This run uses the IHP SG13G2 PDK with a modified .lib file. The gates' delay, capacitance and power values were changed, so the results differ from those of the original IHP SG13G2. The other PDK files (.lef, .gds, wire RC) are unchanged.

## src/rtl/loader_pkg.sv

```systemverilog
// Shared types and constants for the DRAM boot loader and its UART receiver.
// The L_CSUM state exists only when LOADER_CHECKSUM_EN is defined.
package loader_pkg;

    // A length byte of 0 encodes a full 256-byte image.
    localparam int MAX_LEN   = 256;
    localparam int UART_BITS = 8;

    typedef enum logic [1:0] {
        RX_IDLE,
        RX_START,
        RX_DATA,
        RX_STOP
    } rx_state_e;

    typedef enum logic [2:0] {
        L_IDLE,
        L_LEN,
        L_DATA,
`ifdef LOADER_CHECKSUM_EN
        L_CSUM,
`endif
        L_DONE,
        L_ERR
    } ld_state_e;

endpackage

```

## src/rtl/uart_rx.sv

```systemverilog
// 8N1 UART receiver: two-flop synchronizer, mid-bit sampling, one-cycle
// byte_valid / frame_err pulses after the stop-bit sample.
module uart_rx
    import loader_pkg::*;
#(
    parameter int CLKS_PER_BIT = 434
) (
    input  logic       CLK,
    input  logic       rst,
    input  logic       rx,
    output logic       byte_valid,
    output logic [7:0] byte_data,
    output logic       frame_err
);

    localparam int TW = (CLKS_PER_BIT > 2) ? $clog2(CLKS_PER_BIT) : 2;
    localparam logic [TW-1:0] FULL_LAST = TW'(CLKS_PER_BIT - 1);
    localparam logic [TW-1:0] HALF_LAST = TW'(CLKS_PER_BIT / 2 - 1);
    localparam logic [2:0]    BIT_LAST  = 3'(UART_BITS - 1);

    logic            rx_meta_q, rx_sync_q, rx_prev_q;
    rx_state_e       state_q, state_d;
    logic [TW-1:0]   timer_q, timer_d;
    logic [2:0]      bit_q, bit_d;
    logic [7:0]      shift_q, shift_d;
    logic            valid_q, valid_d;
    logic            ferr_q, ferr_d;

    always_ff @(posedge CLK or posedge rst) begin
        if (rst) begin
            rx_meta_q <= 1'b1;
            rx_sync_q <= 1'b1;
            rx_prev_q <= 1'b1;
        end else begin
            rx_meta_q <= rx;
            rx_sync_q <= rx_meta_q;
            rx_prev_q <= rx_sync_q;
        end
    end

    always_ff @(posedge CLK or posedge rst) begin
        if (rst) begin
            state_q <= RX_IDLE;
            timer_q <= '0;
            bit_q   <= '0;
            shift_q <= '0;
            valid_q <= 1'b0;
            ferr_q  <= 1'b0;
        end else begin
            state_q <= state_d;
            timer_q <= timer_d;
            bit_q   <= bit_d;
            shift_q <= shift_d;
            valid_q <= valid_d;
            ferr_q  <= ferr_d;
        end
    end

    always_comb begin
        state_d = state_q;
        timer_d = timer_q;
        bit_d   = bit_q;
        shift_d = shift_q;
        valid_d = 1'b0;
        ferr_d  = 1'b0;
        case (state_q)
            RX_IDLE: begin
                if (rx_prev_q && !rx_sync_q) begin
                    state_d = RX_START;
                    timer_d = '0;
                end
            end
            RX_START: begin
                // A line that is high again at mid start bit was only a glitch.
                if (timer_q == HALF_LAST) begin
                    timer_d = '0;
                    bit_d   = '0;
                    state_d = rx_sync_q ? RX_IDLE : RX_DATA;
                end else begin
                    timer_d = timer_q + 1'b1;
                end
            end
            RX_DATA: begin
                if (timer_q == FULL_LAST) begin
                    timer_d = '0;
                    shift_d = {rx_sync_q, shift_q[7:1]};
                    bit_d   = bit_q + 3'd1;
                    if (bit_q == BIT_LAST) begin
                        state_d = RX_STOP;
                    end
                end else begin
                    timer_d = timer_q + 1'b1;
                end
            end
            RX_STOP: begin
                if (timer_q == FULL_LAST) begin
                    timer_d = '0;
                    state_d = RX_IDLE;
                    valid_d = rx_sync_q;
                    ferr_d  = !rx_sync_q;
                end else begin
                    timer_d = timer_q + 1'b1;
                end
            end
            default: state_d = RX_IDLE;
        endcase
    end

    assign byte_valid = valid_q;
    assign byte_data  = shift_q;
    assign frame_err  = ferr_q;

endmodule

```

## src/rtl/dram_loader.sv

```systemverilog
// Serial boot loader: receives a length-prefixed UART frame, writes it to DRAM
// and holds the cores in reset until done. LOADER_CHECKSUM_EN adds a trailing checksum byte.
module dram_loader
    import loader_pkg::*;
#(
    parameter int CLKS_PER_BIT = 434
) (
    input  logic       CLK,
    input  logic       rst,
    input  logic       rx,
    input  logic       load_en,
    output logic [7:0] RAMAddress,
    output logic [7:0] RAMDin,
    output logic       RAMwren,
    output logic       cores_rst,
    output logic       busy,
    output logic       done,
    output logic       err,
    output logic [8:0] byte_count
);

    logic       byte_valid;
    logic [7:0] byte_data;
    logic       frame_err;

    uart_rx #(
        .CLKS_PER_BIT(CLKS_PER_BIT)
    ) u_rx (
        .CLK       (CLK),
        .rst       (rst),
        .rx        (rx),
        .byte_valid(byte_valid),
        .byte_data (byte_data),
        .frame_err (frame_err)
    );

    ld_state_e  state_q, state_d;
    logic [7:0] addr_q, addr_d;
    logic [7:0] din_q, din_d;
    logic       wren_q, wren_d;
    logic [8:0] count_q, count_d;
    logic [8:0] len_q, len_d;
    logic       busy_q, busy_d;
    logic       done_q, done_d;
    logic       err_q, err_d;
    logic       cores_rst_q, cores_rst_d;
    logic [8:0] count_inc;
`ifdef LOADER_CHECKSUM_EN
    logic [7:0] csum_q, csum_d;
    logic [7:0] csum_sum;
`endif

    assign count_inc = count_q + 9'd1;
`ifdef LOADER_CHECKSUM_EN
    assign csum_sum  = csum_q + byte_data;
`endif

    always_ff @(posedge CLK or posedge rst) begin
        if (rst) begin
            state_q     <= L_IDLE;
            addr_q      <= '0;
            din_q       <= '0;
            wren_q      <= 1'b0;
            count_q     <= '0;
            len_q       <= '0;
            busy_q      <= 1'b0;
            done_q      <= 1'b0;
            err_q       <= 1'b0;
            cores_rst_q <= 1'b1;
`ifdef LOADER_CHECKSUM_EN
            csum_q      <= '0;
`endif
        end else begin
            state_q     <= state_d;
            addr_q      <= addr_d;
            din_q       <= din_d;
            wren_q      <= wren_d;
            count_q     <= count_d;
            len_q       <= len_d;
            busy_q      <= busy_d;
            done_q      <= done_d;
            err_q       <= err_d;
            cores_rst_q <= cores_rst_d;
`ifdef LOADER_CHECKSUM_EN
            csum_q      <= csum_d;
`endif
        end
    end

    always_comb begin
        state_d     = state_q;
        addr_d      = addr_q;
        din_d       = din_q;
        wren_d      = 1'b0;
        count_d     = count_q;
        len_d       = len_q;
        busy_d      = busy_q;
        done_d      = done_q;
        err_d       = err_q;
        cores_rst_d = cores_rst_q;
`ifdef LOADER_CHECKSUM_EN
        csum_d      = csum_q;
`endif
        case (state_q)
            L_IDLE: begin
                if (load_en) begin
                    state_d     = L_LEN;
                    cores_rst_d = 1'b1;
                end else begin
                    state_d     = L_DONE;
                    done_d      = 1'b1;
                    cores_rst_d = 1'b0;
                end
            end
            L_LEN: begin
                if (frame_err) begin
                    state_d     = L_ERR;
                    busy_d      = 1'b0;
                    err_d       = 1'b1;
                    cores_rst_d = 1'b1;
                end else if (byte_valid) begin
                    len_d   = (byte_data == 8'd0) ? 9'(MAX_LEN) : {1'b0, byte_data};
                    count_d = '0;
                    busy_d  = 1'b1;
                    state_d = L_DATA;
`ifdef LOADER_CHECKSUM_EN
                    csum_d  = '0;
`endif
                end
            end
            L_DATA: begin
                if (frame_err) begin
                    state_d     = L_ERR;
                    busy_d      = 1'b0;
                    err_d       = 1'b1;
                    cores_rst_d = 1'b1;
                end else if (byte_valid) begin
                    wren_d  = 1'b1;
                    addr_d  = count_q[7:0];
                    din_d   = byte_data;
                    count_d = count_inc;
`ifdef LOADER_CHECKSUM_EN
                    csum_d  = csum_sum;
                    if (count_inc == len_q) begin
                        state_d = L_CSUM;
                    end
`else
                    if (count_inc == len_q) begin
                        state_d     = L_DONE;
                        busy_d      = 1'b0;
                        done_d      = 1'b1;
                        cores_rst_d = 1'b0;
                    end
`endif
                end
            end
`ifdef LOADER_CHECKSUM_EN
            L_CSUM: begin
                // The checksum byte is consumed here and never written to RAM.
                if (frame_err || (byte_valid && csum_sum != 8'd0)) begin
                    state_d     = L_ERR;
                    busy_d      = 1'b0;
                    err_d       = 1'b1;
                    cores_rst_d = 1'b1;
                end else if (byte_valid) begin
                    state_d     = L_DONE;
                    busy_d      = 1'b0;
                    done_d      = 1'b1;
                    cores_rst_d = 1'b0;
                end
            end
`endif
            default: state_d = state_q;
        endcase
    end

    assign RAMAddress = addr_q;
    assign RAMDin     = din_q;
    assign RAMwren    = wren_q;
    assign byte_count = count_q;
    assign busy       = busy_q;
    assign done       = done_q;
    assign err        = err_q;
    assign cores_rst  = cores_rst_q;

endmodule

```

## config.mk

```make
export PLATFORM = ihp-sg13g2
export DESIGN_NAME = dram_loader
export DESIGN_NICKNAME = d
export VERILOG_FILES = /design/src/rtl/loader_pkg.sv /design/src/rtl/uart_rx.sv /design/src/rtl/dram_loader.sv
export SDC_FILE = /design/constraint.sdc
export NUM_CORES = 1
export LEC_CHECK = 0
export BUFFER_PORTS_ARGS = -buffer_cell sg13g2_buf_2
export CAP_MARGIN = 40
export CELL_PAD_IN_SITES_DETAIL_PLACEMENT = 1
export CELL_PAD_IN_SITES_GLOBAL_PLACEMENT = 2
export CORE_MARGIN = 25
export CORE_UTILIZATION = 41
export CTS_CLUSTER_DIAMETER = 200
export DETAILED_ROUTE_END_ITERATION = 10
export LIB_FILES = /design/modified/sg13g2_stdcell_typ_1p20V_25C.lib
export PLACE_DENSITY = 0.78
export SLEW_MARGIN = 30
export SYNTH_ARGS = -nofsm -noshare
export SYNTH_HDL_FRONTEND = slang
export SYNTH_SLANG_ARGS = --single-unit
```

## constraint.sdc

```tcl
create_clock -name CLK -period 1.9 [get_ports CLK]
set_input_delay 0.19 -clock CLK [delete_from_list [all_inputs] [get_ports CLK]]
set_output_delay 0.19 -clock CLK [all_outputs]
set_load 0.03 [all_outputs]
```

## ihp-sg13g2_excerpts/config.mk

```make
# Excerpt of ihp-sg13g2/config.mk
# The design's config.mk overrides what is set with ?=.
export DONT_USE_CELLS += \
sg13g2_lgcp_1 \
sg13g2_sighold \
sg13g2_slgcp_1 \
sg13g2_dfrbp_2
export MIN_ROUTING_LAYER    ?= Metal2
export MAX_ROUTING_LAYER    ?= Metal5
```

## ihp-sg13g2_excerpts/tech.lef

```lef
# Excerpt of ihp-sg13g2/lef/sg13g2_tech.lef
LAYER Metal1
  TYPE ROUTING ;
  DIRECTION HORIZONTAL ;
  PITCH 0.42 ;
  WIDTH 0.16 ;
END Metal1
LAYER Metal2
  TYPE ROUTING ;
  DIRECTION VERTICAL ;
  PITCH 0.48 ;
  WIDTH 0.20 ;
END Metal2
LAYER Metal3
  TYPE ROUTING ;
  DIRECTION HORIZONTAL ;
  PITCH 0.42 ;
  WIDTH 0.20 ;
END Metal3
LAYER Metal4
  TYPE ROUTING ;
  DIRECTION VERTICAL ;
  PITCH 0.48 ;
  WIDTH 0.20 ;
END Metal4
LAYER Metal5
  TYPE ROUTING ;
  DIRECTION HORIZONTAL ;
  PITCH 0.42 ;
  WIDTH 0.20 ;
END Metal5
# Excerpt of ihp-sg13g2/lef/sg13g2_stdcell.lef
SITE CoreSite
  CLASS CORE ;
  SIZE 0.48 BY 3.78 ;
END CoreSite
```

## ihp-sg13g2_excerpts/setRC.tcl

```tcl
# Excerpt of ihp-sg13g2/setRC.tcl
# kohm/um and pF/um, for estimates until the routed wires are extracted.
set_layer_rc -layer Metal2 -resistance 2.53519E-03 -capacitance 1.69121E-04
set_layer_rc -layer Metal3 -resistance 1.54329E-03 -capacitance 1.82832E-04
set_layer_rc -layer Metal4 -resistance 6.31424E-04 -capacitance 1.66454E-04
set_layer_rc -layer Metal5 -resistance 6.84051E-04 -capacitance 8.57431E-05
set_wire_rc -signal -resistance 2.07259E-03 -capacitance 1.73072E-04
set_wire_rc -clock -resistance 2.48603E-03 -capacitance 1.44812E-04
```

## ihp-sg13g2_excerpts/modified/cells.lib

```liberty
/* Modified .lib (not the original IHP SG13G2 values) */
/* An excerpt, not the whole library; the values are the modified ones that the flow read. It holds,
   for a selection of cell families, the type with the most total area after synthesis of the first
   run. It also covers part of the worst setup path after layout of the first run. Delay tables are
   given for some arcs of that path, cut to the rows and columns near its slews and loads. The other
   tables are samples, cut to their first index points. Everything else is left out. */
/* /design/modified/sg13g2_stdcell_typ_1p20V_25C.lib (modified) */
library (sg13g2_stdcell_typ_1p20V_25C) {
  delay_model : table_lookup;
  capacitive_load_unit (1,pf);
  leakage_power_unit : "1pW";
  time_unit : "1ns";
  voltage_unit : "1V";
  nom_voltage : 1.2;
  power_lut_template (POWER_7x7ds1) {
    variable_1 : input_transition_time;
    variable_2 : total_output_net_capacitance;
  }
  lu_table_template (TIMING_DELAY_7x7ds1) {
    variable_1 : input_net_transition;
    variable_2 : total_output_net_capacitance;
  }
  power_lut_template (passive_POWER_7x1ds1) {
    variable_1 : input_transition_time;
  }
  cell (sg13g2_a21oi_1) {
    area : 9.072;
    cell_leakage_power : 199.19;
    pin (Y) {
      direction : "output";
      function : "!((A1*A2)+B1)";
      max_capacitance : 0.3;
      timing () {
        related_pin : "A1";
        timing_sense : negative_unate;
        timing_type : combinational;
        cell_rise (TIMING_DELAY_7x7ds1) {
          index_1 ("0.0186, 0.0966");
          index_2 ("0.001, 0.0234");
          values ( \
            "0.0422192, 0.160833", \
            "0.065383, 0.190046" \
          );
        }
      }
    }
    pin (A1) {
      direction : "input";
      capacitance : 0.00373726;
    }
    pin (A2) {
      direction : "input";
      capacitance : 0.00378137;
    }
    pin (B1) {
      direction : "input";
      capacitance : 0.00356908;
    }
  }
  cell (sg13g2_and3_1) {
    area : 12.7008;
    cell_leakage_power : 230.259;
    pin (X) {
      direction : "output";
      function : "(A*B*C)";
      max_capacitance : 0.3;
      timing () {
        related_pin : "C";
        timing_sense : positive_unate;
        timing_type : combinational;
        cell_rise (TIMING_DELAY_7x7ds1) {
          index_1 ("0.0186, 0.0966, 0.174");
          index_2 ("0.001, 0.0234, 0.039");
          values ( \
            "0.0926694, 0.160492, 0.200187", \
            "0.1188, 0.18721, 0.226817", \
            "0.137501, 0.207223, 0.247057" \
          );
        }
      }
    }
    pin (A) {
      direction : "input";
      capacitance : 0.00311894;
    }
    pin (B) {
      direction : "input";
      capacitance : 0.00309272;
    }
    pin (C) {
      direction : "input";
      capacitance : 0.00310265;
    }
  }
  cell (sg13g2_buf_1) {
    area : 7.2576;
    cell_leakage_power : 206.293;
    pin (X) {
      direction : "output";
      function : "A";
      max_capacitance : 0.3;
      timing () {
        related_pin : "A";
        timing_sense : positive_unate;
        timing_type : combinational;
        cell_rise (TIMING_DELAY_7x7ds1) {
          index_1 ("0.0186, 0.0966, 0.174");
          index_2 ("0.001, 0.0234, 0.039");
          values ( \
            "0.0482099, 0.111856, 0.154124", \
            "0.0804851, 0.144751, 0.187089", \
            "0.100674, 0.165656, 0.207913" \
          );
        }
      }
    }
    pin (A) {
      direction : "input";
      capacitance : 0.00278397;
    }
  }
  cell (sg13g2_dfrbpq_1) {
    area : 48.9888;
    cell_leakage_power : 1102.71;
    pin (Q) {
      direction : "output";
      function : "IQ";
      max_capacitance : 0.3;
      timing () {
        related_pin : "CLK";
        timing_sense : non_unate;
        timing_type : rising_edge;
        cell_rise (TIMING_DELAY_7x7ds1) {
          index_1 ("0.0186, 0.0966");
          index_2 ("0.001, 0.0234, 0.039");
          values ( \
            "0.135991, 0.192754, 0.230439", \
            "0.168678, 0.225941, 0.263727" \
          );
        }
      }
    }
    pin (CLK) {
      direction : "input";
      capacitance : 0.00276968;
      internal_power () {
        rise_power (passive_POWER_7x1ds1) {
          index_1 ("0.0186, 0.0966");
          values ( \
            "0.0146922, 0.0141785" \
          );
        }
      }
    }
    pin (D) {
      direction : "input";
      capacitance : 0.00141962;
    }
    pin (RESET_B) {
      direction : "input";
      capacitance : 0.00508666;
    }
    ff (IQ,IQN) {
      clear : "RESET_B'";
      clocked_on : "CLK";
      next_state : "D";
    }
  }
  cell (sg13g2_inv_1) {
    area : 5.4432;
    cell_leakage_power : 74.3438;
    pin (Y) {
      direction : "output";
      function : "!(A)";
      max_capacitance : 0.3;
      timing () {
        related_pin : "A";
        timing_sense : negative_unate;
        timing_type : combinational;
        cell_rise (TIMING_DELAY_7x7ds1) {
          index_1 ("0.0186, 0.0966, 0.174");
          index_2 ("0.001, 0.0234");
          values ( \
            "0.0213873, 0.0882928", \
            "0.0414267, 0.132474", \
            "0.0514377, 0.167471" \
          );
        }
      }
    }
    pin (A) {
      direction : "input";
      capacitance : 0.00237998;
    }
  }
  cell (sg13g2_mux2_1) {
    area : 18.144;
    cell_leakage_power : 283.29;
    pin (X) {
      direction : "output";
      function : "(!S*A0)+(S*A1)";
      max_capacitance : 0.3;
      timing () {
        related_pin : "A0";
        timing_sense : positive_unate;
        timing_type : combinational;
        cell_rise (TIMING_DELAY_7x7ds1) {
          index_1 ("0.0186, 0.0966");
          index_2 ("0.001, 0.0234, 0.039");
          values ( \
            "0.103424, 0.195873, 0.253983", \
            "0.149915, 0.242799, 0.301036" \
          );
        }
      }
      internal_power () {
        related_pin : "S";
        rise_power (POWER_7x7ds1) {
          index_1 ("0.0186, 0.0966, 0.174");
          index_2 ("0.001, 0.0234, 0.039");
          values ( \
            "0.00907677, 0.00945737, 0.00948487", \
            "0.00898543, 0.00934673, 0.00940513", \
            "0.00895423, 0.00924473, 0.00930633" \
          );
        }
      }
    }
    pin (A0) {
      direction : "input";
      capacitance : 0.00250249;
    }
    pin (A1) {
      direction : "input";
      capacitance : 0.00259615;
    }
    pin (S) {
      direction : "input";
      capacitance : 0.00454528;
    }
  }
  cell (sg13g2_nand2_1) {
    area : 7.2576;
    cell_leakage_power : 158.429;
    pin (Y) {
      direction : "output";
      function : "!(A*B)";
      max_capacitance : 0.3;
      timing () {
        related_pin : "A";
        timing_sense : negative_unate;
        timing_type : combinational;
        cell_rise (TIMING_DELAY_7x7ds1) {
          index_1 ("0.0186, 0.0966, 0.174");
          index_2 ("0.001, 0.0234, 0.039");
          values ( \
            "0.0224908, 0.0859917, 0.128795", \
            "0.0432685, 0.128218, 0.172548", \
            "0.0536375, 0.161675, 0.2113" \
          );
        }
      }
    }
    pin (A) {
      direction : "input";
      capacitance : 0.00300137;
    }
    pin (B) {
      direction : "input";
      capacitance : 0.00309724;
    }
  }
  cell (sg13g2_nor2_1) {
    area : 7.2576;
    cell_leakage_power : 145.116;
    pin (Y) {
      direction : "output";
      function : "!(A+B)";
      max_capacitance : 0.3;
      timing () {
        related_pin : "A";
        timing_sense : negative_unate;
        timing_type : combinational;
        cell_rise (TIMING_DELAY_7x7ds1) {
          index_1 ("0.0186, 0.0966, 0.174");
          index_2 ("0.001, 0.0234");
          values ( \
            "0.0528544, 0.217875", \
            "0.0826694, 0.25709", \
            "0.0988697, 0.291307" \
          );
        }
      }
    }
    pin (A) {
      direction : "input";
      capacitance : 0.00246295;
    }
    pin (B) {
      direction : "input";
      capacitance : 0.00236444;
    }
  }
  cell (sg13g2_o21ai_1) {
    area : 9.072;
    cell_leakage_power : 164.632;
    pin (Y) {
      direction : "output";
      function : "!((A1+A2)*B1)";
      max_capacitance : 0.3;
      timing () {
        related_pin : "A2";
        timing_sense : negative_unate;
        timing_type : combinational;
        cell_rise (TIMING_DELAY_7x7ds1) {
          index_1 ("0.0966, 0.174");
          index_2 ("0.001, 0.0234, 0.039");
          values ( \
            "0.100203, 0.287271, 0.410076", \
            "0.123738, 0.326946, 0.450251" \
          );
        }
      }
      internal_power () {
        related_pin : "B1";
        rise_power (POWER_7x7ds1) {
          index_1 ("0.0186, 0.0966, 0.174");
          index_2 ("0.001, 0.0234");
          values ( \
            "0.0012946, 0.00168719", \
            "0.00117737, 0.00150676", \
            "0.00129071, 0.00139619" \
          );
        }
      }
    }
    pin (A1) {
      direction : "input";
      capacitance : 0.00313554;
    }
    pin (A2) {
      direction : "input";
      capacitance : 0.00310676;
    }
    pin (B1) {
      direction : "input";
      capacitance : 0.00298496;
    }
  }
  cell (sg13g2_or2_1) {
    area : 9.072;
    cell_leakage_power : 119.491;
    pin (X) {
      direction : "output";
      function : "(A+B)";
      max_capacitance : 0.3;
    }
    pin (A) {
      direction : "input";
      capacitance : 0.00274031;
    }
    pin (B) {
      direction : "input";
      capacitance : 0.0025498;
    }
  }
  cell (sg13g2_or4_1) {
    area : 14.5152;
    pin (X) {
      direction : "output";
      function : "(A+B+C+D)";
      max_capacitance : 0.3;
      timing () {
        related_pin : "C";
        timing_sense : positive_unate;
        timing_type : combinational;
        cell_fall (TIMING_DELAY_7x7ds1) {
          index_1 ("0.0186, 0.0966");
          index_2 ("0.001, 0.0234, 0.039");
          values ( \
            "0.221097, 0.336326, 0.391914", \
            "0.25518, 0.37126, 0.426621" \
          );
        }
      }
    }
    pin (A) {
      direction : "input";
      capacitance : 0.00287251;
    }
    pin (B) {
      direction : "input";
      capacitance : 0.00277184;
    }
    pin (C) {
      direction : "input";
      capacitance : 0.00273547;
    }
    pin (D) {
      direction : "input";
      capacitance : 0.00264434;
    }
  }
  cell (sg13g2_xnor2_1) {
    area : 14.5152;
    cell_leakage_power : 208.401;
    pin (Y) {
      direction : "output";
      function : "!(A^B)";
      max_capacitance : 0.3;
      timing () {
        related_pin : "A";
        timing_sense : non_unate;
        timing_type : combinational;
        cell_fall (TIMING_DELAY_7x7ds1) {
          index_1 ("0.0186, 0.0966, 0.174");
          index_2 ("0.001, 0.0234");
          values ( \
            "0.0465068, 0.137957", \
            "0.0740702, 0.173312", \
            "0.0921041, 0.203911" \
          );
        }
      }
    }
    pin (A) {
      direction : "input";
      capacitance : 0.00494718;
    }
    pin (B) {
      direction : "input";
      capacitance : 0.00447771;
    }
  }
}
```

(results with the modified .lib)
# Word-level counts from Yosys, hierarchy flattened
# Cells that the tools add are included.
dict set report word_totals {
  ff_bits 69
  input_bits 4
  output_inout_bits 30
  word_cells 118
}
dict set report op_classes {
  add_sub_neg 3
  eq_ne 24
  muxes 49
  n_bitwise 1
  n_reduce_logical 22
}
# operator n
set ops {}
lappend ops {{$mux 9} 8}
lappend ops {{$pmux 9 s3} 1}
lappend ops {{$mux 3} 7}
lappend ops {{$mux 1} 19}
lappend ops {{$add 9x1->9 const B} 2}
lappend ops {{$pmux 9 s2} 1}
lappend ops {{$ne 2x1->1 const B} 8}
lappend ops {{$reduce_and 5->1} 3}
lappend ops {{$mux 2} 7}
lappend ops {{$reduce_and 4->1} 3}
lappend ops {{$eq 9x8->1 const B} 1}
lappend ops {{$eq 9x9->1} 1}
lappend ops {{$eq 9x9->1 const B} 1}
lappend ops {{$pmux 3 s3} 1}
lappend ops {{$reduce_and 3->1} 3}
lappend ops {{$logic_not 8->1} 1}
lappend ops {{$ne 2x2->1 const B} 4}
lappend ops {{$pmux 2 s4} 1}
lappend ops {{$ne 3x1->1 const B} 2}
lappend ops {{$pmux 3 s2} 1}
lappend ops {{$reduce_bool 2->1} 3}
lappend ops {{$eq 2x2->1 const B} 2}
lappend ops {{$pmux 1 s2} 2}
lappend ops {{$reduce_and 2->1} 2}
lappend ops {{other kinds (14)} 15}

# Logic depth before layout (Yosys ltp)
# Gate-level depths: netlist of the first run.
dict set report logic_depth {
  ltp_word 6
  ltp_mapped 7
  depth_no_buf 6
}

# Hierarchy
# Synthesis of the first run repeated with hierarchy kept, for this count alone.
dict set report hier_totals {
  cells_unflattened 314
  area_unflattened_um2 5945.6
}
# mod instances cells_each area_each_um2 seq_area_each_um2
set modules_own_cells {}
lappend modules_own_cells {dram_loader 1 197 3688.5 2057.5}
lappend modules_own_cells {uart_rx 1 117 2257.1 1322.7}

# Least setup slack after synthesis of the first run
# Ideal clock, no wire load.
dict set report synth_timing {
  path_kind {reg2reg}
  start {register count_q[1], in the netlist byte_count[1]}
  end {register cores_rst_q, in the netlist cores_rst}
  setup_ns 0.115
  arrival_time_ns 1.306
  setup_slack_ns 0.479
  stages_incl_launch_ff 8
  synth_period_minus_slack_ns 1.421
  path_cell_list {dfrbpq_1 > and4_2 > and3_1 > buf_2 > and3_1 > xnor2_1 > or4_1 > o21ai_1}
}
dict set report synth_via {
  elab_chain_cells 4
}
# item line_no
set synth_rtl {}
lappend synth_rtl {{from (decl)} dram_loader.sv:41} ;# logic [8:0] count_q, count_d;
lappend synth_rtl {{from (signal assigned)} dram_loader.sv:78} ;# count_q <= count_d;
lappend synth_rtl {{$add 9x1->9} dram_loader.sv:53} ;# assign count_inc = count_q + 9'd1;
lappend synth_rtl {{$eq 9x9->1} dram_loader.sv:148} ;# if (count_inc == len_q) begin
lappend synth_rtl {{$ne 3x2->1 (no line)} -}
lappend synth_rtl {{$reduce_and 4->1 (no line)} -}
lappend synth_rtl {{to (signal assigned)} dram_loader.sv:83} ;# cores_rst_q <= cores_rst_d;
lappend synth_rtl {{to (decl)} dram_loader.sv:46} ;# logic cores_rst_q, cores_rst_d;
# Every way passes these cells.
# A chain may end at the register's enable or synchronous reset.

# Worst setup path in the final report of the first run
dict set report layout_timing {
  start {register count_q[2], in the netlist byte_count[2]}
  end {register cores_rst_q, in the netlist cores_rst}
}
# The elaborated chain is that of the path after synthesis.

# Cells and area after synthesis of the first run, for the excerpt's cell types
# lib_cell n total_area_um2
set synth_cell_usage {}
lappend synth_cell_usage {dfrbpq_1 69 3380.2}
lappend synth_cell_usage {mux2_1 31 562.5}
lappend synth_cell_usage {o21ai_1 35 317.5}
lappend synth_cell_usage {nand2_1 20 145.2}
lappend synth_cell_usage {nor2_1 19 137.9}
lappend synth_cell_usage {xnor2_1 8 116.1}
lappend synth_cell_usage {a21oi_1 11 99.8}
lappend synth_cell_usage {and3_1 7 88.9}
lappend synth_cell_usage {inv_1 16 87.1}
lappend synth_cell_usage {buf_1 6 43.5}
lappend synth_cell_usage {or2_1 4 36.3}
lappend synth_cell_usage {or4_1 1 14.5}
lappend synth_cell_usage {{types not in the excerpt (14)} 72 763.6}
lappend synth_cell_usage {{all cells} 299 5793.1}

# Cell delays on the worst setup path of the routed design of the first run
# Extracted parasitics: loads include the wires, and delays are computed at the effective capacitance, not at the whole load.
dict set report layout_launch {
  path_kind {reg2reg}
  launch_clk_at_ns 0.3459
}
# lib_cell pins edges wire_delay_in_ns in_slew_ns load_cap_pF cell_delay_ns out_arrival_ns
set layout_arcs {}
lappend layout_arcs {dfrbpq_1 {CLK to Q} {rise to rise} 0.0000 0.0322 0.0327 0.2208 0.5667}
lappend layout_arcs {and4_2 {B to X} {rise to rise} 0.0003 0.1200 0.0269 0.2257 0.7927}
lappend layout_arcs {and3_1 {C to X} {rise to rise} 0.0004 0.0792 0.0314 0.2014 0.9945}
lappend layout_arcs {and3_1 {C to X} {rise to rise} 0.0003 0.1246 0.0130 0.1624 1.1572}
lappend layout_arcs {xnor2_1 {A to Y} {rise to fall} 0.0001 0.0631 0.0032 0.0718 1.2292}
lappend layout_arcs {or4_1 {C to X} {fall to fall} 0.0000 0.0412 0.0162 0.3089 1.5381}
lappend layout_arcs {o21ai_1 {A2 to Y} {fall to rise} 0.0002 0.1133 0.0028 0.1204 1.6587}
dict set report layout_capture {
  arrival_time_ns 1.6587
  required_ns 2.1279
  setup_slack_ns 0.4691
}

(results with the modified .lib)
==> results.sh, run 1 <==
export IMPL_status="finished, violations left"
export IMPL_violations="max-fanout violations"
export IMPL_syn2layout_area_growth_pct=15.8
export IMPL_wirelength_um=9750
export IMPL_tapCellCount=0
export IMPL_syn_inst=299
export IMPL_crit_path_top_delay_cell="or4_1"
export IMPL_seq_area_frac_synth_pct=58.3
export IMPL_initial_core_util_pct=41.9
export IMPL_syn_area_um2=5790
export IMPL_wl_metal2_um=5420
export IMPL_ys_seq_elements=69
export IMPL_worst_ep_arrival_time_ns=1.66
export IMPL_cts_buffers=17
export IMPL_r2r_start="byte_count[2]$_DFFE_PP0P_"
export IMPL_fin_crit_sh_pct=75.3
export IMPL_wl_per_cell_um=25.7
export IMPL_power_density_nw_per_um2=613
export IMPL_drive_above_1_share_pct=14.2
export IMPL_port_buffers=33
export IMPL_metal4_length_um=86
export IMPL_path_cells="and4_2 > and3_1 > and3_1 > xnor2_1 > or4_1 > o21ai_1"
export IMPL_die_area_um2=28500
export IMPL_clock_sinks=69
export IMPL_globalplace_congestion=0.490
export IMPL_cpLargestDelayFamily="simple AND/OR/NAND/NOR gates"
export IMPL_place_inst=350
export IMPL_die_w_um=169
export IMPL_maxSlewHeadroom_pct=82.9
export IMPL_drv_fanout=1
export IMPL_dr_pass1_iters=4
export IMPL_yosysUniqueCellTypes=26
export IMPL_cts_root_buffer="buf_4"
export IMPL_die_h_um=169
export IMPL_setup_tns_ns=0
export IMPL_htree_levels=4
export IMPL_wl_metal3_um=4230
export IMPL_grt_max_degree=17
export IMPL_ir_worst_vdd_uv=4770
export IMPL_core_um2=13800
export IMPL_start_kind="flip-flop"
export IMPL_clock_path_buffers=2
export IMPL_startpoint="byte_count[2]$_DFFE_PP0P_"
export IMPL_endpoint_kind="flip-flop"
export IMPL_grt_pass1_wl_um=15900
export IMPL_detail_route_antenna_nets=0
export IMPL_crit_top_cell="and3_1"
export IMPL_maxSlewViolCount=0
export IMPL_grt_use_total_pct=4.88
export IMPL_vias=2293
export IMPL_hold_viol=0
export IMPL_drc=0
export IMPL_grt_pass1_vias=2474
export IMPL_cpPeakStageDelay_ns=0.31
export IMPL_worstHoldPathType="primary input to flip-flop"
export IMPL_num_antenna_cells=0
export IMPL_synth_avg_cell_area_um2=19.4
export IMPL_clk_latency_ns=0.35
export IMPL_finalNonFillerCells=379
export IMPL_cts_resized=0
export IMPL_grt_setup_unrepaired="false"
export IMPL_antenna_found_initial=0
export IMPL_worstPathRequired_ns=2.13
export IMPL_dpl_hpwl_um=7330
export IMPL_cts_hold_fix_buffers=1
export IMPL_grt_overflow=0
export IMPL_path_class="flip-flop to flip-flop"
export IMPL_fmaxAchievable_ghz=0.699
export IMPL_clk_pin_slew_ns=0.03
export IMPL_tightest_slew_ns=0.429
export IMPL_crit_buf_inv=0
export IMPL_min_period_ns=1.43
export IMPL_maxCapViolations=0
export IMPL_nFillCells=886
export IMPL_drt_iter0_drc=115
export IMPL_fin_nets=374
export IMPL_cts_setup_buffers=0
export IMPL_multi_input_area_um2=2260
export IMPL_ys_warn_count=1
export IMPL_rows=31
export IMPL_cellLeakagePower_uw=0.705
export IMPL_fin_skew_ns=0.00447
export IMPL_ff_latch_area_um2=3380
export IMPL_setup_viol=0
export IMPL_syn_nets=303
export IMPL_vias_per_cell=6.05
export IMPL_min_from="load_en"
export IMPL_pin_count=34
export IMPL_tritoncts="done"
export IMPL_critical_path_max_fanout=7
[per-layer routing]
metal | part of all wire [%] | GRT usage [%] | up-vias
Metal1 | - | - | 1251
Metal2 | 56 | 12.5 | 1025
Metal3 | 43 | 7.59 | 17
Metal4 | 0.88 | 0 | 0
Metal5 | 0 | 0 | -
[power breakdown]
part           switching (uW)  internal [uW]  total [uW]
clock network             427            835        1260
registers                40.0           2670        2710
logic                    80.8           59.9         141
[worst reg2reg max path: stages (launching register included)]
cell and delay (ns):
dfrbpq_1 0.22, and4_2 0.23, and3_1 0.20, and3_1 0.16, xnor2_1 0.07, or4_1 0.31
o21ai_1 0.12
[logic make-up (layout without fill, tap and decap cells)]
logic type / after synthesis / count (layout) / synth area share [%]
XOR/XNOR: 16 / 16 / 4.01
AND/OR/NAND/NOR: 100 / 100 / 15.5
buffers and inverters: 24 / 104 / 2.57
AO/OA/AOI/OAI: 59 / 59 / 9.83
flip-flops: 69 / 69 / 58.3
multiplexers: 31 / 31 / 9.71
[cells in the final DEF (no fill, tap or decap), types with 7 or more instances in the layout]
master	n
nor2_1	19
mux2_1	31
and3_1	7
a22oi_1	7
xnor2_1	8
xor2_1	8
buf_1	35
o21ai_1	35
buf_2	35
nand2_1	20
inv_1	16
buf_8	16
nand3_1	14
nand2b_1	7
a21oi_1	11
dfrbpq_1	69
nor3_1	8
[flip-flops by register name, indices dropped and copies added (netlist names), 2 cells and up]
| register | flops |
|---|---|
| byte_count | 9 |
| len_q | 9 |
| u_rx.timer_q | 9 |
| RAMAddress | 8 |
| RAMDin | 8 |
| u_rx.byte_data | 8 |
| state_q | 3 |
| u_rx.bit_q | 3 |
| u_rx.state_q | 2 |
[layout make-up]
class,instances,share of cell area [%]
repair buffers,60,7.57
multi-input cells,206,33.7
inverters,16,1.30
flip-flops and latches,69,50.4
clock buffers,28,7.03
[cells in the mapped netlist (all sizes together)]
library cell,instances,area (um^2)
mux2,31,562
nand3,14,127
a21o,6,76.2
inv,16,87.1
nand4,4,43.5
or2,4,36.3
o21ai,35,318
or4,1,14.5
dfrbpq,69,3380
a22oi,7,75.9
xor2,8,116
buf,8,61.7
nor2b,6,54.4
and4,1,16.3
and2,1,9.07
nand3b,2,25.4
and3,7,88.9
nand2b,7,63.5
xnor2,8,116
nor4,5,54.4
a21oi,11,99.8
nor3,8,72.6
nand2,20,145
nor2,20,149
[path summary, 6_finish.rpt]
path	end	slack, ns	cells past startpoint
worst max-delay path	cores_rst$_DFFE_PP1P_	0.47	6
worst min-delay path	state_q[1]$_DFFE_PP0P_	0.1	4
worst max register to register	cores_rst$_DFFE_PP1P_	0.47	6
worst min register to register	u_rx.rx_sync_q$_DFF_PP1_	0.17	0
max in group asynchronous	u_rx.bit_q[1]$_DFFE_PP0P_	1.22	4
min in group asynchronous	RAMDin[3]$_DFFE_PP0P_	0.17	2
[through the flow]
stage,hold WS (ns),setup slack [ns],power [uW],utilization [%],instance area (um^2)
after floorplan,0.159,0.308,2830,-,5790
after global placement,0.160,0.519,2880,45.0,6220
after detailed placement,0.164,0.474,2880,45.0,6220
after CTS,0.0884,0.462,4150,48.5,6710
after global routing,0.113,0.334,4230,48.5,6710
final,0.0951,0.469,4110,48.5,6710
(Power assumes the default switching activity.)
==> run 2: changes to the inputs <==
==> constraint.sdc (replaced) <==
create_clock -name CLK -period 1.4 [get_ports CLK]
set_input_delay 0.14 -clock CLK [delete_from_list [all_inputs] [get_ports CLK]]
set_output_delay 0.14 -clock CLK [all_outputs]
set_load 0.03 [all_outputs]
(results with the modified .lib)
==> run 2 against run 1 <==
The run still ends with max-fanout violations unresolved. Worst setup slack worse by 0.41 ns. Maximum frequency is 6.8% higher. Power is 37% higher. Clock-buffer cell count stayed put. Register-to-register slack worse by 0.41 ns. Wire length is 5.4% higher. Worst hold slack worse by 0.060 ns. Combinational power is 69% higher. First-iteration DRC count is 4.3% higher. Global-route usage is 0.22 points higher. Critical path depth is 2 higher. Critical path type unchanged. Highest routed layer unchanged.
==> results.sh, run 2 (synthesized netlist as in run 1, its figures left out) <==
export IMPL_cellLeakagePower_uw=0.682
export IMPL_layout_common_cells="67 x dfrbpq_1, 48 x buf_1, 39 x buf_2, 35 x o21ai_1, 31 x mux2_1"
export IMPL_rrSetupSlack_ns=0.06
export IMPL_wl_per_cell_um=25.9
export IMPL_core_um2=13800
export IMPL_fin_area_um2=6880
export IMPL_clock_sinks=69
export IMPL_globalplace_congestion=0.493
export IMPL_start_kind="flip-flop"
export IMPL_fmaxAchievable_ghz=0.747
export IMPL_r2r_start="byte_count[0]$_DFFE_PP0P_"
export IMPL_maxSlewHeadroom_pct=85.7
export IMPL_rows=31
export IMPL_tapCellCount=0
export IMPL_fin_util_pct=49.7
export IMPL_metal4_length_um=53
export IMPL_top_layer="Metal4"
export IMPL_initial_core_util_pct=41.9
export IMPL_maxSlewViolCount=0
export IMPL_pin_count=34
export IMPL_final_common_cell="dfrbpq_1"
export IMPL_die_h_um=169
export IMPL_setup_viol=0
export IMPL_worst_ep_arrival_time_ns=1.57
export IMPL_dr_pass1_iters=4
export IMPL_grt_pass1_wl_um=16700
export IMPL_tritoncts="done"
export IMPL_grt_use_total_pct=5.10
export IMPL_cts_root_buffer="buf_4"
export IMPL_fin_crit_sh_pct=95.7
export IMPL_drv_fanout=1
export IMPL_hold_viol=0
export IMPL_finalWorstSetupSlack_ns=0.0607
export IMPL_drc=0
export IMPL_wl_metal2_um=5620
export IMPL_tightest_slew_ns=0.358
export IMPL_clk_latency_ns=0.35
export IMPL_detail_route_antenna_nets=0
export IMPL_port_buffers=33
export IMPL_power_density_nw_per_um2=818
export IMPL_r2r_cells=8
export IMPL_htree_levels=4
export IMPL_maxCapViolations=0
export IMPL_grt_max_degree=17
export IMPL_grt_pass1_vias=2590
export IMPL_dpl_hpwl_um=7660
export IMPL_path_class="flip-flop to flip-flop"
export IMPL_num_antenna_cells=0
export IMPL_vias=2363
export IMPL_place_ws_ns=-0.00123
export IMPL_drive_above_1_share_pct=16.9
export IMPL_clk_pin_slew_ns=0.03
export IMPL_die_w_um=169
export IMPL_worstPathRequired_ns=1.63
export IMPL_min_period_ns=1.34
export IMPL_clock_path_buffers=2
export IMPL_status="finished, violations left"
export IMPL_die_area_um2=28500
export IMPL_wl_metal3_um=4600
export IMPL_syn2layout_area_growth_pct=18.7
export IMPL_ir_worst_vdd_uv=13900
export IMPL_drt_iter0_drc=120
export IMPL_fin_skew_ns=0.00628
export IMPL_endpoint_kind="flip-flop"
export IMPL_holdWs_ns=0.0348
export IMPL_grt_setup_unrepaired="true"
export IMPL_grt_overflow=0
export IMPL_vias_per_cell=5.95
export IMPL_cts_buffers=17
export IMPL_violations="max-fanout violations"
export IMPL_antenna_found_initial=0
export IMPL_critical_path_max_fanout=4
export IMPL_wirelength_um=10300
export IMPL_r2r_end="cores_rst$_DFFE_PP1P_"
export IMPL_worstHoldPathType="primary input to async pin"
export IMPL_fin_nets=392
export IMPL_post_dp_cell_area_um2=6330
==> run 2: changes by cell type in the layout (fill, tap and decap cells not counted), sizes merged <==
| cell | delta |
|---|---|
| buf | +18 |
==> run 2: worst max-delay path by stage <==
| stage | to | start |
|---|---|---|
| finish | cores_rst$_DFFE_PP1P_ | byte_count[0]$_DFFE_PP0P_ |
| global route | cores_rst$_DFFE_PP1P_ | byte_count[2]$_DFFE_PP0P_ |
| CTS | cores_rst$_DFFE_PP1P_ | byte_count[2]$_DFFE_PP0P_ |
| detailed placement | state_q[0]$_DFFE_PP0P_ | byte_count[2]$_DFFE_PP0P_ |
| global placement | cores_rst$_DFFE_PP1P_ | byte_count[2]$_DFFE_PP0P_ |
| floorplan | cores_rst$_DFFE_PP1P_ | byte_count[2]$_DFFE_PP0P_ |
==> run 2: timing repair <==
| item | CTS | global route |
|---|---|---|
| endpoints found under the setup margin | 4 | 11 |
| pin swaps | 1 | 2 |
| gates cloned | 0 | 0 |
| hold buffers | 1 | 0 |
| hold endpoints to repair | 1 | 0 |
| setup buffers | 1 | 3 |
| gates resized for setup | 1 | 7 |
==> run 2: critical path, stage by stage (launching register included) <==
cell and delay [ns]:
dfrbpq_1 0.16, and4_2 0.19, buf_2 0.09, xor2_1 0.11
a21o_1 0.12, a21oi_1 0.06, or4_1 0.28, buf_4 0.10
o21ai_1 0.10
==> run 2: power breakdown <==
| part | switching [uW] | internal (uW) |
|---|---|---|
| combinational | 142 | 95.6 |
| sequential | 33.9 | 3620 |
| clock | 597 | 1130 |
==> run 2: area by class of cell <==
class	instances	area (um^2)
fill	906	6960
sequential	69	3380
multi-input combinational	206	2280
timing repair buffer	78	653
clock buffer	28	472
inverter	16	90.7
==> run 2: metrics by stage <==
step,power [uW],TNS (ns),cells
3_3_place_gp,3920,0,364
5_1_grt,5800,-0.0160,397
2_1_floorplan,3840,0,299
4_1_cts,5660,0,394
6_report,5630,0,397
3_5_place_dp,3930,-0.00123,364
==> run 2: layer usage <==
metal / global-route usage (%) / vias up
Metal1: - / 1293
Metal2: 12.8 / 1061
Metal3: 8.14 / 9
Metal4: 0 / 0
Metal5: 0 / -
==> run 3: changes to the inputs <==
--- a/config.mk
+++ b/config.mk
@@ -10,11 +10,12 @@
 export CELL_PAD_IN_SITES_DETAIL_PLACEMENT = 1
 export CELL_PAD_IN_SITES_GLOBAL_PLACEMENT = 2
 export CORE_MARGIN = 25
-export CORE_UTILIZATION = 41
+export CORE_UTILIZATION = 42
+export CTS_BUF_LIST = sg13g2_buf_2
 export CTS_CLUSTER_DIAMETER = 200
 export DETAILED_ROUTE_END_ITERATION = 10
 export LIB_FILES = /design/modified/sg13g2_stdcell_typ_1p20V_25C.lib
-export PLACE_DENSITY = 0.78
+export PLACE_DENSITY = 0.8
 export SLEW_MARGIN = 30
 export SYNTH_ARGS = -nofsm -noshare
 export SYNTH_HDL_FRONTEND = slang
==> constraint.sdc (replaced) <==
create_clock -name CLK -period 1.4 [get_ports CLK]
set_input_delay 0.28 -clock CLK [delete_from_list [all_inputs] [get_ports CLK]]
set_output_delay 0.28 -clock CLK [all_outputs]
set_load 0.03 [all_outputs]
(results with the modified .lib)
==> run 3 against run 2 <==
The run still ends with max-fanout violations unresolved. First-iteration DRC count decreased by 18%. Clock-buffer cell count unchanged. Sequential share of layout area increased by 1.1 points. Utilization up 1.2 points. Clock skew grew 0.0061 ns. Via count increased by 1.6%. Cell area shrank 2.2%. Highest routed layer unchanged.
==> results.sh, run 3 (synthesized netlist as in run 1, its figures left out) <==
export IMPL_vias=2400
export IMPL_clk_latency_ns=0.34
export IMPL_die_h_um=167
export IMPL_antenna_found_initial=0
export IMPL_grt_setup_unrepaired="true"
export IMPL_wirelength_um=10100
export IMPL_fin_crit_sh_pct=95.5
export IMPL_place_ws_ns=0.0307
export IMPL_core_um2=13200
export IMPL_finalWorstSetupSlack_ns=0.0626
export IMPL_initial_core_util_pct=43.8
export IMPL_critical_path_max_fanout=6
export IMPL_port_buffers=33
export IMPL_cts_root_buffer="buf_2"
export IMPL_ff_latch_area_um2=3380
export IMPL_grt_overflow=0
export IMPL_endpoint_kind="flip-flop"
export IMPL_power_density_nw_per_um2=713
export IMPL_tapCellCount=0
export IMPL_path_class="flip-flop to flip-flop"
export IMPL_drv_fanout=1
export IMPL_min_period_ns=1.34
export IMPL_syn2layout_area_growth_pct=16.1
export IMPL_metal4_length_um=55
export IMPL_dpl_hpwl_um=7550
export IMPL_violations="max-fanout violations"
export IMPL_start_kind="flip-flop"
export IMPL_wl_metal3_um=4630
export IMPL_fmaxAchievable_ghz=0.748
export IMPL_die_w_um=167
export IMPL_worst_ep_arrival_time_ns=1.56
export IMPL_detail_route_antenna_nets=0
export IMPL_drive_above_1_share_pct=19.4
export IMPL_clock_sinks=69
export IMPL_cts_buffers=17
export IMPL_wl_per_cell_um=25.0
export IMPL_tightest_slew_ns=0.356
export IMPL_fin_area_um2=6730
export IMPL_fin_skew_ns=0.0124
export IMPL_globalplace_congestion=0.488
export IMPL_maxSlewHeadroom_pct=85.8
export IMPL_setup_viol=0
export IMPL_fin_nets=397
export IMPL_layout_common_cells="67 x dfrbpq_1, 67 x buf_2, 39 x buf_1, 35 x o21ai_1, 31 x mux2_1"
export IMPL_drt_iter0_drc=99
export IMPL_clk_pin_slew_ns=0.06
export IMPL_holdWs_ns=0.175
export IMPL_nFillCells=882
export IMPL_dr_pass1_iters=4
export IMPL_maxCapViolations=0
export IMPL_rows=30
export IMPL_grt_use_total_pct=5.11
export IMPL_grt_pass1_wl_um=16400
export IMPL_clock_path_buffers=2
export IMPL_ir_worst_vdd_uv=5410
export IMPL_vias_per_cell=5.97
export IMPL_multi_input_area_um2=2270
export IMPL_worstHoldPathType="flip-flop to flip-flop"
export IMPL_grt_max_degree=17
export IMPL_status="finished, violations left"
export IMPL_post_dp_cell_area_um2=6390
export IMPL_worstPathRequired_ns=1.62
export IMPL_drc=0
export IMPL_fin_util_pct=50.9
export IMPL_htree_levels=4
export IMPL_hold_viol=0
export IMPL_wl_metal2_um=5370
export IMPL_die_area_um2=28000
export IMPL_maxSlewViolCount=0
export IMPL_grt_pass1_vias=2596
export IMPL_tritoncts="done"
export IMPL_num_antenna_cells=0
export IMPL_cellLeakagePower_uw=0.630
export IMPL_pin_count=34
run 3: power breakdown:
| group | switching [uW] | total (uW) | internal [uW] |
|---|---|---|---|
| logic | 125 | 219 | 93.7 |
| registers | 45.6 | 3640 | 3600 |
| clock network | 475 | 933 | 458 |
run 3: critical path, cell delays in order, from the launching register on:
cell and delay [ns]:
dfrbpq_2 0.17, and4_2 0.20, and3_2 0.17, and3_1 0.15, xnor2_1 0.08, or4_1 0.32, o21ai_1 0.13
run 3: layout make-up:
cell class	count	area share (%)
multi-input cells	206	33.8
repair buffers	83	10.8
clock buffers	28	3.78
flip-flops and latches	69	50.3
inverters	16	1.32
run 3: timing repair:
| item | in CTS | in global routing |
|---|---|---|
| setup buffers | 0 | 5 |
| endpoints found under the hold margin | 0 | 1 |
| setup endpoints to repair | 0 | 7 |
| hold buffers | 0 | 1 |
| gates resized for setup | 0 | 9 |
run 3: layer usage:
layer	vias to the layer above	track usage, %	part of all wire [%]
Metal5	-	0	0
Metal4	0	0	0.55
Metal3	8	8.57	46
Metal2	1090	12.2	53
Metal1	1302	-	-
run 3: metrics by stage:
stage / cells / TNS, ns / total power (uW)
5_1_grt: 402 / -0.0422 / 4940
4_1_cts: 396 / 0 / 4820
6_report: 402 / 0 / 4800
3_5_place_dp: 368 / 0 / 3930
2_1_floorplan: 299 / 0 / 3840
3_3_place_gp: 368 / 0 / 3920
run 3: worst paths after layout:
path,start,to,slack (ns),depth (start not counted)
min reg2reg,u_rx.rx_meta_q$_DFF_PP1_,u_rx.rx_sync_q$_DFF_PP1_,0.18,0
min,u_rx.rx_meta_q$_DFF_PP1_,u_rx.rx_sync_q$_DFF_PP1_,0.18,0
max reg2reg,byte_count[1]$_DFFE_PP0P_,state_q[0]$_DFFE_PP0P_,0.06,6
min in group asynchronous,rst,u_rx.rx_meta_q$_DFF_PP1_,0.20,2
max in group asynchronous,rst,u_rx.timer_q[5]$_DFFE_PP0P_,0.81,4
max,byte_count[1]$_DFFE_PP0P_,state_q[0]$_DFFE_PP0P_,0.06,6
